==> src/rtl/radix8_digit_serializer.sv <==
// radix8_digit_serializer
// Splits four unsigned operand lanes into radix-8 digits, most-significant
// digit first, one digit per lane per accepted output beat.
//
// Handshake (both sides): a transfer happens on a rising edge where valid
// and ready are both 1. Once out_valid_o rises, the beat (digits, idx,
// first/last) stays stable until it is taken. in_ready_o depends
// combinationally on out_ready_i so that a new operand set can be loaded
// on the same edge that retires the last digit of the previous one.
//
// FSM state is visible externally: busy_o is 1 exactly in SHIFT.
module radix8_digit_serializer #(
    parameter  int OP_WIDTH   = 12,
    localparam int NUM_DIGITS = OP_WIDTH / 3,
    localparam int IDX_W      = (NUM_DIGITS > 1) ? $clog2(NUM_DIGITS) : 1
) (
    input  logic                clk_i,
    input  logic                rst_i,
    input  logic                in_valid_i,
    output logic                in_ready_o,
    input  logic [OP_WIDTH-1:0] in_0_i,
    input  logic [OP_WIDTH-1:0] in_1_i,
    input  logic [OP_WIDTH-1:0] in_2_i,
    input  logic [OP_WIDTH-1:0] in_3_i,
    output logic                out_valid_o,
    input  logic                out_ready_i,
    output logic [2:0]          digit_0_o,
    output logic [2:0]          digit_1_o,
    output logic [2:0]          digit_2_o,
    output logic [2:0]          digit_3_o,
    output logic                out_first_o,
    output logic                out_last_o,
    output logic [IDX_W-1:0]    out_idx_o,
    output logic                busy_o
);

    // Operands must split into whole digits, and need at least two of them.
    generate
        if ((OP_WIDTH % 3) != 0 || OP_WIDTH < 6) begin : g_bad_width
            $error("radix8_digit_serializer: OP_WIDTH must be a multiple of 3 and >= 6");
        end
    endgenerate

    localparam logic [IDX_W-1:0] LAST_IDX = IDX_W'(NUM_DIGITS - 1);

    typedef enum logic {
        IDLE  = 1'b0,
        SHIFT = 1'b1
    } state_t;

    state_t              state;
    logic [OP_WIDTH-1:0] sr [4];
    logic [IDX_W-1:0]    cnt;
    logic                valid_q;
    logic                first_q;
    logic                last_q;
    logic                accept;

    // Upstream may load when idle, or when the final digit is leaving now.
    always_comb begin
        in_ready_o = !rst_i && (state == IDLE || (valid_q && out_ready_i && last_q));
        accept     = in_valid_i && in_ready_o;
    end

    // Load / shift / retire the four lane shift registers and beat flags.
    always_ff @(posedge clk_i) begin
        if (rst_i) begin
            state   <= IDLE;
            cnt     <= '0;
            valid_q <= 1'b0;
            first_q <= 1'b0;
            last_q  <= 1'b0;
            for (int k = 0; k < 4; k++) sr[k] <= '0;
        end else if (accept) begin
            state   <= SHIFT;
            cnt     <= '0;
            valid_q <= 1'b1;
            first_q <= 1'b1;
            last_q  <= 1'b0;
            sr[0]   <= in_0_i;
            sr[1]   <= in_1_i;
            sr[2]   <= in_2_i;
            sr[3]   <= in_3_i;
        end else if (state == SHIFT && out_ready_i) begin
            if (cnt != LAST_IDX) begin
                cnt     <= cnt + 1'b1;
                first_q <= 1'b0;
                last_q  <= ((cnt + 1'b1) == LAST_IDX);
                for (int k = 0; k < 4; k++) sr[k] <= {sr[k][OP_WIDTH-4:0], 3'b000};
            end else begin
                // Last digit taken with no follow-on set: clear so idle digits read 0.
                state   <= IDLE;
                cnt     <= '0;
                valid_q <= 1'b0;
                first_q <= 1'b0;
                last_q  <= 1'b0;
                for (int k = 0; k < 4; k++) sr[k] <= '0;
            end
        end
    end

    // Beat outputs are straight taps of the registered state.
    always_comb begin
        digit_0_o   = sr[0][OP_WIDTH-1 -: 3];
        digit_1_o   = sr[1][OP_WIDTH-1 -: 3];
        digit_2_o   = sr[2][OP_WIDTH-1 -: 3];
        digit_3_o   = sr[3][OP_WIDTH-1 -: 3];
        out_valid_o = valid_q;
        busy_o      = (state == SHIFT);
        out_idx_o   = cnt;
        out_first_o = first_q;
        out_last_o  = last_q;
    end

endmodule

==> config.mk <==
export PLATFORM = asap7
export DESIGN_NAME = radix8_digit_serializer
export DESIGN_NICKNAME = d
export VERILOG_FILES = /design/src/rtl/radix8_digit_serializer.sv
export SDC_FILE = /design/constraint.sdc
export NUM_CORES = 1
export LEC_CHECK = 0
export ABC_AREA = 1
export ABC_CLOCK_PERIOD_IN_PS = 540
export BUFFER_PORTS_ARGS = -buffer_cell BUFx2_ASAP7_75t_R
export CAP_MARGIN = 20
export CELL_PAD_IN_SITES_DETAIL_PLACEMENT = 1
export CELL_PAD_IN_SITES_GLOBAL_PLACEMENT = 2
export CORE_UTILIZATION = 38
export CORNER = TC
export DETAILED_ROUTE_END_ITERATION = 7
export PLACE_DENSITY_LB_ADDON = 0.1
export RECOVER_POWER = 25
export REMOVE_ABC_BUFFERS = 1
export SYNTH_ARGS = -nofsm -noshare
export SYNTH_HDL_FRONTEND = slang
export SYNTH_SLANG_ARGS = --single-unit
export TNS_END_PERCENT = 20
==> constraint.sdc <==
# times in ps, capacitances in fF
create_clock -name clk_i -period 540 [get_ports clk_i]
set_clock_uncertainty 10 [all_clocks]
set_input_delay 108 -clock clk_i [delete_from_list [all_inputs] [get_ports clk_i]]
set_output_delay 108 -clock clk_i [all_outputs]
set_load 2 [all_outputs]
==> summary.txt, run 1 <==
Timing
  • Total negative slack: 0 ps
  • Final number of hold-violating endpoints: 0
  • Slew @ Worst Pin: 190 ps
  • Smallest hold slack: 41.8 ps
  • Minimum clock period: 425 ps
  • Fin. max-slew vios: 0
  • Maximum clock frequency: 2360 MHz
  • Max-slew headroom at the worst pin: 40.6%
  • RSZ-0062 raised after global routing: false
  • Crit share post-route: between 70% and 80%
  • Finish-stage setup viols: 0

Setup path
  • Critical path peak fanout: 18
  • Type of destination of the critical path: flop
  • Cell at the slowest stage of the critical path: NAND2x1
  • Stages on the worst setup path: 7
  • Category of the worst setup path launch point: flop
  • Largest delay share family, worst path: simple AND/OR/NAND/NOR gates
  • Required time of the worst setup path: 575 ps
  • Arr. time, crit path: 460 ps
  • Buffering stage count on the worst path with inverters included: 2
  • Critical Setup Path Class: reg -> reg
  • Slowest stage delay, CP: 93 ps
  • Cell mode on critical path: INVx1
  • CP cell instances: INVx1 > NAND2x1 > INVx1 > AND2x2 > NOR2x2 > NOR2x1 > AOI21x1
  • Worst Reg2Reg Path Length in Cells: 7

Clock tree
  • Clk Tree Root Cell: BUFx4
  • Quantity of hold-fixing buffers added after cts: 0
  • Number of cells upsized or downsized after cts: 0
  • Post-CTS repair timing setup buffer count: 0
  • H-Tree Level Count: 2
  • Max Buffers Root-to-Sink: 2
  • Clk pin slew, worst setup/hold paths: 30 ps
  • Number of sinks on the clock net: 53
  • Clock tree from TritonCTS: built
  • Total clock buffers created by CTS: 5
  • Latest clock arrival within the worst-skew pair: 60 ps

Placed design
  • Final GP Congestion: 0.524
  • Quantity of I/O buffers inserted on ports: 70
  • Dpl hpwl: between 600 and 700 µm

Global route
  • Layer with the highest usage: M2
  • Final global-route overflow total: 0
  • M3 Usage GRT: between 10% and 20%
  • M4 Use GR: around 2.3%
  • Vias in the first global route: ~3.0k
  • Largest net degree at the start of global routing: 26
  • Wire length of the first global-routing pass: 1370 µm
  • Aggregate global-route resource usage: roughly 6.4%
  • M2 routing resource usage after global routing: between 10% and 20%

Synthesis
  • Largest cells by area after synthesis: DFFHQNx1, NAND3x1, NAND2x1
  • Fraction of synthesized cell area taken by the top area cell type: 33.7%
  • Synth warnings: 1
  • Part of the Yosys area used for sequential elements: between 30% and 40%
  • Number of distinct library cells after synthesis: 21
  • Average footprint of a synthesized cell: 0.127 µm²
  • Top cell type by total area after synthesis: DFFHQNx1
  • Post-synthesis sequential element count: 53
  • Netlist area before placement: 45.9 µm²
  • Post-Synthesis Cells: around 360

Final layout
  • Highest-count cells in the layout ignoring fill and taps: NAND2x1, BUFx2, INVx1, NAND3x1, DFFHQNx1
  • Most common cell after layout, fill and taps aside: NAND2x1
  • Layout overhead on the synthesized area: 12.6%
  • Share of cells above drive strength 1: between 20 and 25%
  • NumNets Final: about 470
  • Diode count: 0

Detailed routing
  • Routed wire length per instance: 1.72 µm
  • Final WL: 850 µm
  • Post-detailed-route DRC marker count: 0
  • Pre-antenna DRT Iters: 3
  • Vias per std cell: between 5 and 6
  • DRT iter0 DRCs: 29
  • Via count: roughly 2.9k
  • Post-DRT Antenna Nets: 0

Pwr
  • Worst voltage drop across the vdd grid: 1.63 mV
  • PD cells: between 4000 and 5000 nW/µm²
  • Leakage component of the power: about 40 nW

Min path
  • Hold path depth: 1
  • Worst min-delay path category: reg -> reg

Floorplanning
  • Core area: between 100 and 150 µm²
  • I/O pin count: 71
  • Die area: approximately 170 µm²
  • Row cnt: 40
  • Y dimension of the die: 13.0 µm
  • Initial Util: 38.9%
  • Width of the die: 13.0 µm

Run status
  • Run status: completed

Job
  • Total of max-cap violations: 0
[worst register-to-register path: stages, from the launching register on]
cell,delay (ps)
DFFHQNx1,61
INVx1,26
NAND2x1,93
INVx1,54
AND2x2,58
NOR2x2,61
NOR2x1,34
AOI21x1,15
[per-stage QoR]
stage | instances | cell area, µm² | worst slack, ps | utilization, % | power [mW]
after floorplan | 333 | 43.2 | 19.7 | - | 0.186
after global placement | 487 | 51.0 | 127 | 43.3 | 0.203
after detailed placement | 487 | 51.0 | 122 | 43.3 | 0.204
after CTS | 495 | 51.8 | 175 | 43.9 | 0.260
after global routing | 495 | 51.6 | 92.8 | 43.8 | 0.266
final | 495 | 51.6 | 115 | 43.8 | 0.256
[kinds of logic after synthesis]
| family | after synthesis | synth area share [%] |
|---|---|---|
| buffers and inverters | 93 | 12.1 |
| AO/OA/AOI/OAI | 45 | 11.9 |
| AND/OR/NAND/NOR | 171 | 42.3 |
| flip-flops | 53 | 33.7 |
[sequential cells by signal (all words and copies together), names as in the netlist]
signal and cells:
sr 48, out_idx_o 2, out_first_o 1, out_last_o 1
out_valid_o 1
[synth_stat cells]
master and count:
NAND2x2 2, AND3x1 1, BUFx2 17, INVx1 60, NAND3x1 56, AND2x2 2
INVx4 1, AOI21x1 26, AO21x1 1, DFFHQNx1 53, OAI21x1 12, INVx2 3
NOR2x2 2, BUFx4f 5, BUFx3 3, NAND2x1 81, BUFx6f 4, AO32x1 2
AOI211x1 4, AND4x1 8, NOR2x1 19
[cell type report]
type,count,area [µm²]
clock buffers,8,0.729
inverters,64,2.83
flip-flops and latches,53,15.5
repair buffers,74,5.51
well taps,80,2.33
fillers,801,66.2
multi-input cells,216,24.8
[per-layer routing]
layer	routed length [µm]	vias up
M7	0	-
M6	0	0
M5	40	0
M4	56	43
M3	379	111
M2	374	1554
M1	-	1222
[worst paths after layout]
path | from | endpoint | slack, ps
worst min-delay path | out_idx_o[1] | out_last_o | 42
worst max-delay path | out_valid_o | sr[2][4] | 115
worst max register to register | out_valid_o | sr[2][4] | 115
worst min register to register | out_idx_o[1] | out_last_o | 42
[power by group]
| group | leakage, nW | total, mW | switching, mW | internal (mW) |
|---|---|---|---|---|
| Sequential | 11.9 | 0.133 | 0.00287 | 0.130 |
| Clock | 0.801 | 0.0585 | 0.0361 | 0.0224 |
| Combinational | 26.7 | 0.0651 | 0.0429 | 0.0221 |
Power figures use the tool's default switching activity.
==> inputs of run 2 (changes only) <==
--- a/config.mk
+++ b/config.mk
@@ -6,12 +6,12 @@
 export NUM_CORES = 1
 export LEC_CHECK = 0
 export ABC_AREA = 1
-export ABC_CLOCK_PERIOD_IN_PS = 540
+export ABC_CLOCK_PERIOD_IN_PS = 340
 export BUFFER_PORTS_ARGS = -buffer_cell BUFx2_ASAP7_75t_R
 export CAP_MARGIN = 20
 export CELL_PAD_IN_SITES_DETAIL_PLACEMENT = 1
 export CELL_PAD_IN_SITES_GLOBAL_PLACEMENT = 2
-export CORE_UTILIZATION = 38
+export CORE_UTILIZATION = 32
 export CORNER = TC
 export DETAILED_ROUTE_END_ITERATION = 7
 export PLACE_DENSITY_LB_ADDON = 0.1
==> constraint.sdc (replaced) <==
# times in ps, capacitances in fF
create_clock -name clk_i -period 340 [get_ports clk_i]
set_clock_uncertainty 10 [all_clocks]
set_input_delay 68 -clock clk_i [delete_from_list [all_inputs] [get_ports clk_i]]
set_output_delay 68 -clock clk_i [all_outputs]
set_load 2 [all_outputs]
==> summary.txt, run 2 (same netlist as run 1, synthesis figures left out) <==
Timing
  • Fin. max-slew vios: 0
  • Minimum clock period: 287 ps
  • Slew @ Worst Pin: 111 ps
  • Maximum clock frequency: 3480 MHz
  • Crit share post-route: 84.5%
  • Final number of hold-violating endpoints: 0
  • RSZ-0062 raised after global routing: false
  • Max-slew headroom at the worst pin: 65.3%
  • Smallest hold slack: between 15 and 20 ps
  • Finish-stage setup viols: 0

Floorplanning
  • I/O pin count: ~70
  • Width of the die: 14.0 µm
  • Core area: 142 µm²
  • Row cnt: 44
  • Die area: about 200 µm²
  • Initial Util: 32.3%
  • Y dimension of the die: 14.0 µm

Clock tree
  • Max Buffers Root-to-Sink: 2
  • Clock tree from TritonCTS: built
  • Post-CTS repair timing setup buffer count: 0
  • Number of cells upsized or downsized after cts: 0
  • Clk Tree Root Cell: BUFx4
  • Number of sinks on the clock net: 53
  • Latest clock arrival within the worst-skew pair: 60 ps
  • Total clock buffers created by CTS: 5
  • H-Tree Level Count: 2
  • Quantity of hold-fixing buffers added after cts: 0
  • Clk pin slew, worst setup/hold paths: a little under 30 ps

Global route
  • Final global-route overflow total: 0
  • Vias in the first global route: approximately 3.0k
  • Wire length of the first global-routing pass: 1410 µm
  • Largest net degree at the start of global routing: 27
  • Aggregate global-route resource usage: under 10%

Detailed routing
  • Post-DRT Antenna Nets: 0
  • Vias per std cell: 5.51
  • Post-detailed-route DRC marker count: 0
  • Final WL: 865 µm
  • Pre-antenna DRT Iters: 2
  • DRT iter0 DRCs: 30
  • Routed wire length per instance: 1.69 µm
  • Via count: 2826

Final layout
  • Layout overhead on the synthesized area: 15.6%
  • Share of cells above drive strength 1: 23.8%
  • Most common cell after layout, fill and taps aside: NAND2x1
  • Register containing the most flip-flops in the final layout: sr
  • Diode count: 0
  • Highest-count cells in the layout ignoring fill and taps: NAND2x1, BUFx2, INVx1, NAND3x1, DFFHQNx1
  • NumNets Final: 476
  • Final Util: a little under two fifths
  • Post-route design area: 53.0 µm²
  • Number of flip-flops in the largest register: 48

Setup path
  • Slowest stage delay, CP: roughly 63 ps
  • Critical path peak fanout: 3
  • CP cell instances: INVx1 > AOI21x1 > NOR2x1 > BUFx2
  • Critical Setup Path Class: reg -> out
  • Type of destination of the critical path: output port
  • Required time of the worst setup path: 262 ps
  • Arr. time, crit path: 209 ps
  • Buffering stage count on the worst path with inverters included: 2
  • Category of the worst setup path launch point: flop
  • Largest delay share family, worst path: flip-flops
  • Cell at the slowest stage of the critical path: DFFHQNx1

Pwr
  • PD cells: 7830 nW/µm²
  • Leakage component of the power: ~41 nW
  • Portion of total power attributed to the clock network: 23.4%
  • Total Power Consumption: ~0.41 mW
  • Part of the power in registers: 50.8%
  • Net Sw Power: 0.134 mW
  • Worst voltage drop across the vdd grid: 1.86 mV
  • Switching Share: around a third
  • Internal Dissipation: 0.280 mW
  • Relative contribution of combinational cells to total power: 25.8%

Placed design
  • Quantity of I/O buffers inserted on ports: 70
  • Post-detailed-placement cell area: 52.3 µm²
  • Dpl hpwl: 652 µm
  • Final GP Congestion: 0.514

Job
  • Total of max-cap violations: 0

Min path
  • Worst min-delay path category: in -> reg

Run status
  • Run status: completed
[run 2: cell count changes in the layout (fill, tap and decap cells not counted)]
cell     before  now
BUFx3         3   10
NAND2x1      82   81
INVx1        62   61
NAND2x2       1    2
BUFx6f        1    3
INVx3         0    1
BUFx2        73   72
INVx4         0    1
BUFx4f        0    1
[run 2: final cells by class]
cell class / instances / area [µm²]
fill: 886 / 88.8
clock inverter: 1 / 0.0729
timing repair buffer: 84 / 6.49
multi-input combinational: 216 / 24.8
tap: 88 / 2.57
sequential: 53 / 15.5
clock buffer: 7 / 0.700
inverter: 64 / 2.87
[run 2: power groups by stage]
stage	clock network, mW	registers, mW	logic, mW
floorplan	0	0.219	0.0763
global placement	0	0.219	0.108
detailed placement	0	0.219	0.109
CTS	0.102	0.211	0.109
global route	0.108	0.212	0.114
finish	0.0971	0.211	0.107
[run 2: worst paths after layout]
path,depth (start not counted),end,from,slack [ps]
hold / removal,3,sr[0][0],in_0_i[0],17
hold reg to reg,1,out_last_o,out_idx_o[1],41
setup reg to reg,6,sr[0][11],out_valid_o,53
setup / recovery,4,in_ready_o,out_last_o,53
[run 2: routing by layer]
layer | part of all wire (%) | vias up | wire, µm | global-route usage, %
M7 | 0 | - | 0 | 0
M6 | 0 | 0 | 0 | 0
M5 | 4.6 | 0 | 40 | 2.22
M4 | 5.7 | 43 | 49 | 2.41
M3 | 46 | 92 | 402 | 11.2
M2 | 43 | 1449 | 373 | 12.5
M1 | - | 1242 | - | -
[run 2: through the flow]
stage | setup TNS [ps] | setup WS, ps | std cells
2_1_floorplan | -5123 | -155 | 333
3_3_place_gp | 0 | 36.5 | 505
3_5_place_dp | 0 | 36.2 | 505
4_1_cts | 0 | 51.8 | 513
5_1_grt | 0 | 33.7 | 513
6_report | 0 | 52.8 | 513
[run 2: worst register-to-register path, delay by kind of cell, from the launching register on]
family	cells	stage delay, ps
AOI/OAI and AO/OA	2	60
buffers and inverters	2	82
DFF	1	69
and+or+nand+nor	2	54
